`src/rtl/pc_fetch_unit.sv`:
```
// -----------------------------------------------------------------------------
// pc_fetch_unit
//
// Instruction fetch sequencer for a single-ported instruction ROM with one
// cycle of read latency. It owns the fetch PC, issues ROM reads, and tracks
// which PC the word on the ROM data output belongs to. Redirects come from
// branch, jump or exception logic. A fetch from an address that is misaligned
// or outside the ROM parks the unit in HALT with a sticky fault. Only reset
// leaves HALT.
//
// Parameters
//   RESET_PC        byte address of the first instruction fetched after reset
//   IM_WORDS        number of 32-bit words in the instruction ROM
//
// Ports
//   clk             sole clock, rising edge
//   rst             synchronous, active-high reset; overrides all other inputs
//   stall           downstream cannot accept; fetch state is held
//   redirect_valid  redirect request this cycle; takes priority over stall
//   redirect_target byte address to fetch from after the redirect
//   im_ce           ROM read enable
//   im_addr         ROM word address (fetch_pc[15:2])
//   if_pc           PC of the word currently on the ROM data output
//   if_pc4          if_pc + 4
//   if_valid        ROM data output holds a live instruction for if_pc
//   fetch_fault     sticky fault: misaligned or out-of-range fetch
//   fault_pc        address that raised fetch_fault
//   fetch_count     ROM reads issued since reset, wraps modulo 2^32
// -----------------------------------------------------------------------------
module pc_fetch_unit #(
    parameter logic [31:0] RESET_PC = 32'h0000_3000,
    parameter int unsigned IM_WORDS = 2048
) (
    input  logic        clk,
    input  logic        rst,
    input  logic        stall,
    input  logic        redirect_valid,
    input  logic [31:0] redirect_target,
    output logic        im_ce,
    output logic [13:0] im_addr,
    output logic [31:0] if_pc,
    output logic [31:0] if_pc4,
    output logic        if_valid,
    output logic        fetch_fault,
    output logic [31:0] fault_pc,
    output logic [31:0] fetch_count
);

    // The bounds are 33 bits wide so that a ROM ending at 2^32 does not wrap.
    // A fetch_pc that wraps past 0xFFFF_FFFC then lands below RANGE_LO and
    // is caught as out of range.
    localparam logic [32:0] RANGE_LO = {1'b0, RESET_PC};
    localparam logic [32:0] RANGE_HI = {1'b0, RESET_PC} + (33'(IM_WORDS) << 2);

    typedef enum logic {
        RUN  = 1'b0,
        HALT = 1'b1
    } state_t;

    state_t      state,       state_n;
    logic [31:0] fetch_pc,    fetch_pc_n;
    logic [31:0] if_pc_n;
    logic        if_valid_n;
    logic        fetch_fault_n;
    logic [31:0] fault_pc_n;
    logic [31:0] fetch_count_n;
    logic        in_range;

    assign in_range = ({1'b0, fetch_pc} >= RANGE_LO) &&
                      ({1'b0, fetch_pc} <  RANGE_HI) &&
                      (fetch_pc[1:0] == 2'b00);

    assign im_addr = fetch_pc[15:2];
    assign if_pc4  = if_pc + 32'd4;

    // A read issues only when it would complete: running, not in reset, not
    // stalled, not being redirected, and the address is legal. Stalling with
    // im_ce low is also what holds the ROM output steady.
    assign im_ce = (state == RUN) && !rst && !stall && !redirect_valid && in_range;

    // Next-state and next-register logic.
    always_comb begin
        // NOTE: every signal assigned in this block gets a default first, so
        // no path leaves a value unassigned and no latch is inferred.
        state_n       = state;
        fetch_pc_n    = fetch_pc;
        if_pc_n       = if_pc;
        if_valid_n    = if_valid;
        fetch_fault_n = fetch_fault;
        fault_pc_n    = fault_pc;
        fetch_count_n = fetch_count;

        unique case (state)
            RUN: begin
                if (redirect_valid) begin
                    // The word in flight belongs to the old path, so kill it.
                    fetch_pc_n = redirect_target;
                    if_valid_n = 1'b0;
                end else if (!stall) begin
                    if (in_range) begin
                        fetch_pc_n    = fetch_pc + 32'd4;
                        if_pc_n       = fetch_pc;
                        if_valid_n    = 1'b1;
                        fetch_count_n = fetch_count + 32'd1;
                    end else begin
                        // The fault is raised only when a fetch would
                        // actually issue, never while stalled.
                        state_n       = HALT;
                        fetch_fault_n = 1'b1;
                        fault_pc_n    = fetch_pc;
                        if_valid_n    = 1'b0;
                    end
                end
            end
            HALT: begin
                if_valid_n = 1'b0;
            end
        endcase
    end

    // Register update with synchronous reset.
    always_ff @(posedge clk) begin
        // NOTE: state registers use non-blocking assignments, so all of them
        // update together from values computed before the edge.
        if (rst) begin
            state       <= RUN;
            fetch_pc    <= RESET_PC;
            if_pc       <= RESET_PC;
            if_valid    <= 1'b0;
            fetch_fault <= 1'b0;
            fault_pc    <= 32'd0;
            fetch_count <= 32'd0;
        end else begin
            state       <= state_n;
            fetch_pc    <= fetch_pc_n;
            if_pc       <= if_pc_n;
            if_valid    <= if_valid_n;
            fetch_fault <= fetch_fault_n;
            fault_pc    <= fault_pc_n;
            fetch_count <= fetch_count_n;
        end
    end

endmodule
```
`config.mk`:
```
export PLATFORM = asap7
export DESIGN_NAME = pc_fetch_unit
export DESIGN_NICKNAME = d
export VERILOG_FILES = /design/src/rtl/pc_fetch_unit.sv
export SDC_FILE = /design/constraint.sdc
export NUM_CORES = 1
export LEC_CHECK = 0
export BUFFER_PORTS_ARGS = -buffer_cell BUFx2_ASAP7_75t_R
export CORE_MARGIN = 2
export CORE_UTILIZATION = 60
export CORNER = WC
export DETAILED_ROUTE_END_ITERATION = 8
export PLACE_DENSITY = 0.88
export RECOVER_POWER = 50
export SETUP_SLACK_MARGIN = 30.0
export SLEW_MARGIN = 20
export SYNTH_ARGS = -nofsm -noshare
export SYNTH_HDL_FRONTEND = slang
export SYNTH_SLANG_ARGS = --single-unit
```
`constraint.sdc`:
```
# times in ps, capacitances in fF
create_clock -name clk -period 1294 [get_ports clk]
set_input_delay 64.7 -clock clk [delete_from_list [all_inputs] [get_ports clk]]
set_output_delay 64.7 -clock clk [all_outputs]
set_load 1 [all_outputs]
```
* Word level (Yosys, flattened, before mapping)
Cells that the tools add are included.
** Cells by class
- Muxes and demuxes :: 11
- Reductions and logical operators :: 14
- $lt $le $gt $ge :: 2
- Equal/unequal tests :: 2
- Div/mod/pow operators :: 0
- Shifts and indexed selects :: 0
- Bitwise logic cells :: 4
- Multipliers :: 0
- Add/sub/neg operators :: 3
** Operators by type and width (number)
- $mux 32 :: 3
- $add 32x3->32 const B :: 2
- $add 32x1->32 const B :: 1
- $ge 32x14->1 const B :: 1
- $lt 32x15->1 const B :: 1
- $reduce_and 4->1 :: 2
- $mux 1 :: 7
- $logic_and 1x1->1 :: 6
- $not 1->1 :: 4
- $logic_not 1->1 :: 3
- $ne 3x3->1 const B :: 1
- $reduce_and 3->1 :: 1
- $logic_not 2->1 :: 1
- $ne 2x1->1 const B :: 1
- $pmux 1 s2 :: 1
- $reduce_bool 2->1 :: 1
** Word-level totals
- Bits in latches :: 0
- Memories kept :: 0
- Input port bits :: 36
- Register bits :: 131
- Word-level logic and storage cells :: 43
- ROM bits :: 0
- Bits in writable memories :: 0

* Depth between registers and ports, before layout
Gate-level depths: netlist of run 1.
- Depth in word-level cells :: 7
- Gate-level depth with buffers :: 9
- Gate-level depth less buffers :: 5

* Least setup slack after synthesis of run 1
No wires, ideal clock.
- Path type :: register -> output
- Start :: reg if_pc[2]
- End :: out if_pc4[29]
- Slack :: 774.2 ps
- Required time :: 1229.3 ps
- Cell stages (with the launch flop) :: 6
- Path buffers :: 0
- Arrival :: 455.1 ps
- Path through :: DFFHQNx1 OR5x1 OR4x2 OR4x2 OR4x1 XNOR2x1
** Between the ends
- Cells in the longest elaborated chain, start to end :: 1
** RTL lines
- start: declaration :: line 41 : output logic [31:0] if_pc,
- start signal: assignment :: line 136 : if_pc <= if_pc_n;
- $add 32x3->32 :: line 74 : assign if_pc4 = if_pc + 32'd4;
- end: declaration :: line 42 : output logic [31:0] if_pc4,
No other way between the ends.

* Final worst setup path of run 1
Ends and elaborated chain as after synthesis.

==> results of run 1 <==
==> kinds of logic after synthesis <==
group           count (synthesis)  synth area share, %
xor+xnor                       23                 3.65
flops                         131                 37.2
buf+inv                       261                 14.6
simple gates                  292                 26.6
compound gates                155                 18.0
==> cells in the final DEF (no fill, tap or decap), types with 3 or more instances in the layout <==
master,n
AND5x1,12
AO31x2,3
OAI22x1,4
BUFx24,4
XNOR2x1,4
INVx6,3
AO32x1,3
BUFx2,205
BUFx10,22
AOI211x1,4
AND2x2,20
NAND2x1,39
XNOR2x2,18
OR3x1,70
OR4x2,3
OA211x2,50
AND4x1,13
AND3x1,40
OA21x2,31
AO21x1,26
OR2x2,13
OAI21x1,15
AOI21x1,7
OR5x1,12
AOI221x1,4
OR4x1,22
INVx1,141
DFFHQNx1,131
NOR2x1,43
==> per-stage QoR <==
stage | util (%) | cell area (um^2)
2_1_floorplan | - | 103
3_3_place_gp | 66.8 | 110
3_5_place_dp | 66.8 | 110
4_1_cts | 71.8 | 119
5_1_grt | 72.0 | 119
6_report | 72.0 | 119
==> routing by layer <==
metal	vias up	track usage (%)	part of all wire, %
M1	3051	-	-
M2	4083	20.8	38
M3	542	17.9	46
M4	97	4.33	12
M5	0	2.19	3.4
M6	0	0	0
M7	-	0	0
==> final timing paths <==
path / end / slack (ps) / depth (start not counted)
setup / recovery: if_pc4[29] / 596 / 6
hold / removal: fetch_pc[31] / 5 / 4
setup reg to reg: fetch_count[5] / 599 / 6
hold reg to reg: if_pc[13] / 84 / 1
==> power groups by stage <==
stage / clock, W / combinational (W) / sequential, W
3_5_place_dp: 0 / 0.0000280 / 0.000106
5_1_grt: 0.000125 / 0.0000307 / 0.000103
6_report: 0.000121 / 0.0000291 / 0.000102
2_1_floorplan: 0 / 0.0000247 / 0.000105
4_1_cts: 0.000122 / 0.0000290 / 0.000102
3_3_place_gp: 0 / 0.0000278 / 0.000105
==> sequential cells by signal, indices dropped and copies added (netlist names) <==
signal / cells
state: 1
fault_pc: 32
fetch_pc: 32
if_valid: 1
if_pc: 32
fetch_count: 32
fetch_fault: 1
==> layout make-up <==
type	instances	share of cell area (%)
clock buffer	25	4.99
clock inverter	7	0.797
inverter	143	5.31
multi-input combinational	470	41.5
sequential	131	32.1
tap	94	2.31
timing repair buffer	208	13.0
==> critical path, cell delays in order, from the launching register on <==
cell and delay (ps):
DFFHQNx1 107, OR5x1 86, OR4x2 86, OR4x2 92, OR4x1 72, XNOR2x1 34
BUFx2 32
==> results_dict.tcl, run 1 <==
set metrics [dict create \
    status "complete, no violations" \
    seq_area_um2 38.2 \
    fin_nets 1007 \
    core_area_um2 165 \
    wl_m2_um 866 \
    netSwitchingPower_w 0.0000580 \
    synth_top_cell_by_area "DFFHQNx1" \
    htree_levels 4 \
    syn_inst 862 \
    drt_iter0_markers 267 \
    grt_pass1_wl_um 3500 \
    synth_area_um2 103 \
    cts.repair.resized 0 \
    synth.most_common_cell "INVx1" \
    fin_hold_ws_ps 5.01 \
    drv_slew 0 \
    dr_wl_m4_um 283 \
    die_h_um 17.1 \
    dp_hpwl_um 1700 \
    synth_cell_types 38 \
    cp_data_arrival_time_ps 633 \
    grt_max_degree 64 \
    synth_top_area_share_pct 37.2 \
    cap_violations 0 \
    cp-startpoint "if_pc[2]" \
    pwr-share-comb_pct 11.5 \
    cts_setup_buffers 0 \
    p_per_area_mw_per_mm2 2130 \
    syn_avg_cell_area_um2 0.119 \
    hold_path.class "input port to register" \
    critPathCaptureType "output port" \
    rsz0062_at_grt "no" \
    cts_tree "done" \
    die_x_um 17.1 \
    setup_violations 0 \
    timing.fmax_mhz 1430 \
    cp.required_ps 1229 \
    antennaDiodeCount 0 \
    start_util_pct 62.2 \
    async_flop_share_pct 0 \
    track_usage_pct 9.27 \
    yosys-top-cells-area "DFFHQNx1, BUFx2, INVx1" \
    wire_per_inst_um 2.12 \
    synth-main-ff-cell "DFFHQNx1" \
    fin_skew_ps 9.61 \
    power_frac_clock_pct 47.9 \
    ys_seq_elements 131 \
    hp-start "redirect_target[31]" \
    drc_errors 0 \
    numCtsBuffers 17 \
    reg2reg_from "state" \
    pre_cts_ws_ps 602 \
    antenna_left 0 \
    dp.cells 1023 \
    tightest_slew_ps 239 \
    die-area_um2 292 \
    seq_area_frac_synth_pct 37.2 \
    yosys-top-cells-count "INVx1, DFFHQNx1, BUFx2" \
    maxSlewHeadroom_pct 25.3 \
    p_leak_nw 1630 \
    cts_hold_buf 21 \
    routed_wl_um 2280 \
    power_w 0.000253 \
    yosysWarnings 1 \
    insertion_delay_ps 124 \
    clockRootBuffer "BUFx4" \
    place_congestion 0.596 \
    fin_crit_ps 698 \
    vias_per_cell 7.21 \
    cts_sinks 131 \
    dr_wl_m3_um 1060 \
    fillers 789 \
    synth_nets 898 \
    crit_path_start_kind "register" \
    fin_tns_setup_ps 0 \
    fin_ws_ps 596 \
    critical_path_class "register to output port" \
    switching_share_pct 23.0 \
    final-hold-violation-count 0 \
    io_buffers 180 \
    multi_input_area_um2 49.3 \
    critPathMaxFanout 6 \
    syn_to_final_growth_pct 15.8 \
    dr.pass1.iters 4 \
    p_int_w 0.000193 \
    layout-drive-gt1-share_pct 39.3 \
    vias 7773 \
    ios 181 \
    clkTransAtPathRegs_ps 23 \
    vdd_ir_drop_max_uv 1010 \
    globalRoute.totalOverflow 0 \
    power.share.sequential_pct 40.6 \
    fin_crit_sh_pct 53.9 \
    clock_path_buffers 2 \
    stdcell_count 1078 \
    grt_pass1_vias 6900 \
    num_rows 47 \
]
No activity file was read; power rests on OpenSTA's default activity.
==> run 2, diff against run 1 <==
--- a/config.mk
+++ b/config.mk
@@ -7,10 +7,10 @@
 export LEC_CHECK = 0
 export BUFFER_PORTS_ARGS = -buffer_cell BUFx2_ASAP7_75t_R
 export CORE_MARGIN = 2
-export CORE_UTILIZATION = 60
+export CORE_UTILIZATION = 56
 export CORNER = WC
 export DETAILED_ROUTE_END_ITERATION = 8
-export PLACE_DENSITY = 0.88
+export PLACE_DENSITY = 0.83
 export RECOVER_POWER = 50
 export SETUP_SLACK_MARGIN = 30.0
 export SLEW_MARGIN = 20
==> constraint.sdc (replaced) <==
# times in ps, capacitances in fF
create_clock -name clk -period 730 [get_ports clk]
set_input_delay 36.5 -clock clk [delete_from_list [all_inputs] [get_ports clk]]
set_output_delay 36.5 -clock clk [all_outputs]
set_load 1 [all_outputs]
==> run 2 against run 1 <==
Net effect:
- critical path depth stayed put
- non-clock buffer count increased by 43
- wire length rose by 3.8%
- flip-flop and latch count stayed put
- first-iteration DRC count fell by 16%
- clock power rose by 39%
- sequential power is 77% higher
- global-route usage down 0.16 points
- design area up 1.9%
- combinational power grew 89%
- highest routed layer unchanged
==> results_dict.tcl, run 2 (synthesis gave the netlist of run 1 again) <==
set metrics [dict create \
    critPathMaxFanout 6 \
    die-area_um2 308 \
    antenna_left 0 \
    layout-drive-gt1-share_pct 41.9 \
    routed_wl_um 2370 \
    final_cell_mix "BUFx2, INVx1, DFFHQNx1" \
    dp_hpwl_um 1710 \
    p_leak_nw 1650 \
    reg2reg_from "state" \
    syn_to_final_growth_pct 18.0 \
    cap_violations 0 \
    fin_tns_setup_ps 0 \
    htree_levels 4 \
    final_common_cell "BUFx2" \
    final-hold-violation-count 0 \
    vdd_ir_drop_max_uv 1690 \
    grt_pass1_vias 7142 \
    cp-startpoint "if_pc[2]" \
    cts_tree "done" \
    start_util_pct 57.7 \
    clockRootBuffer "BUFx4" \
    dr.pass1.iters 4 \
    critical_path_class "register to output port" \
    ios 181 \
    place_congestion 0.572 \
    globalRoute.totalOverflow 0 \
    fillers 923 \
    cp_data_arrival_time_ps 630 \
    rsz0062_at_grt "no" \
    timing.fmax_mhz 1500 \
    cts_sinks 131 \
    dpl_cell_area_um2 111 \
    pre_cts_ws_ps 179 \
    drc_errors 0 \
    die_h_um 17.5 \
    grt_max_degree 100 \
    numCtsBuffers 17 \
    num_rows 49 \
    io_buffers 180 \
    wire_per_inst_um 2.11 \
    die_x_um 17.5 \
    cts.repair.resized 0 \
    critPathCaptureType "output port" \
    drt_iter0_markers 224 \
    fin_crit_sh_pct 91.4 \
    p_per_area_mw_per_mm2 3340 \
    r2r-end "if_pc[2]" \
    maxSlewHeadroom_pct 24.7 \
    rrSetupSlack_ps 176 \
    fin_ws_ps 63.1 \
    fin_skew_ps 8.92 \
    antennaDiodeCount 0 \
    insertion_delay_ps 124 \
    vias_per_cell 7.11 \
    grt_pass1_wl_um 3660 \
    clock_path_buffers 2 \
    setup_violations 0 \
    status "complete, no violations" \
    tightest_slew_ps 241 \
    vias 8003 \
    clkTransAtPathRegs_ps 23 \
    cp.required_ps 694 \
    fin_crit_ps 667 \
    crit_path_start_kind "register" \
    rr_worst_depth 8 \
    hold_path.class "input port to register" \
    fin_area_um2 121 \
    fin_nets 1050 \
    crit_end "if_pc4[29]" \
    drv_slew 0 \
    track_usage_pct 9.11 \
    core_area_um2 178 \
]
-- run 2: changes by cell type in the layout (fill, tap and decap cells not counted), moves of 3 or more --
cell,before,now
BUFx2,205,242
BUFx10,22,18
BUFx24,4,0
BUFx6f,0,3
INVx3,1,4
INVx5,2,5
-- run 2: report_power, final --
part	total (W)	leakage [nW]	internal [W]	switching, W
Sequential	0.000181	345	0.000176	0.00000480
Combinational	0.0000549	1200	0.0000272	0.0000265
Clock	0.000168	98.9	0.0000939	0.0000740
-- run 2: what timing repair did --
item                                   CTS  global route
endpoints found under the hold margin   38             0
setup buffers                            0             0
hold buffers                            57             0
-- run 2: stage by stage --
step / cells / total power (W) / util [%] / hold slack [ps]
2_1_floorplan: 862 / 0.000229 / - / 55.4
3_3_place_gp: 1028 / 0.000236 / 62.1 / 83.7
3_5_place_dp: 1034 / 0.000237 / 62.6 / 84.2
4_1_cts: 1123 / 0.000405 / 68.0 / 3.70
5_1_grt: 1125 / 0.000415 / 68.1 / 1.91
6_report: 1125 / 0.000404 / 68.1 / 6.76
-- run 2: worst min-delay path by stage --
stage | depth (start not counted) | end | startpoint
after floorplan | 2 | fetch_pc[6] | redirect_target[6]
after global placement | 1 | if_pc[13] | if_pc[13]
after detailed placement | 3 | fetch_pc[3] | redirect_target[3]
after CTS | 4 | fetch_pc[12] | redirect_target[12]
after global routing | 4 | fetch_pc[12] | redirect_target[12]
final | 4 | fetch_pc[12] | redirect_target[12]
-- run 2: cell type report --
class	instances	area, um^2	share of cell area (%)
clock inverter	12	1.56	1.29
timing repair buffer	251	19.0	15.7
tap	98	2.86	2.36
clock buffer	20	3.89	3.21
multi-input combinational	470	49.3	40.7
inverter	143	6.31	5.21
sequential	131	38.2	31.5
-- run 2: worst max-delay path, stage by stage (launching register included) --
cell	delay (ps)
DFFHQNx1	106
OR5x1	85
OR4x2	86
OR4x2	92
OR4x1	71
XNOR2x1	34
BUFx2	32
-- run 2: per-layer routing --
| metal | routed length, um | track usage, % |
|---|---|---|
| M2 | 894 | 20.2 |
| M3 | 1090 | 17.6 |
| M4 | 305 | 4.37 |
| M5 | 77 | 2.35 |
| M6 | 0 | 0 |
| M7 | 0 | 0 |
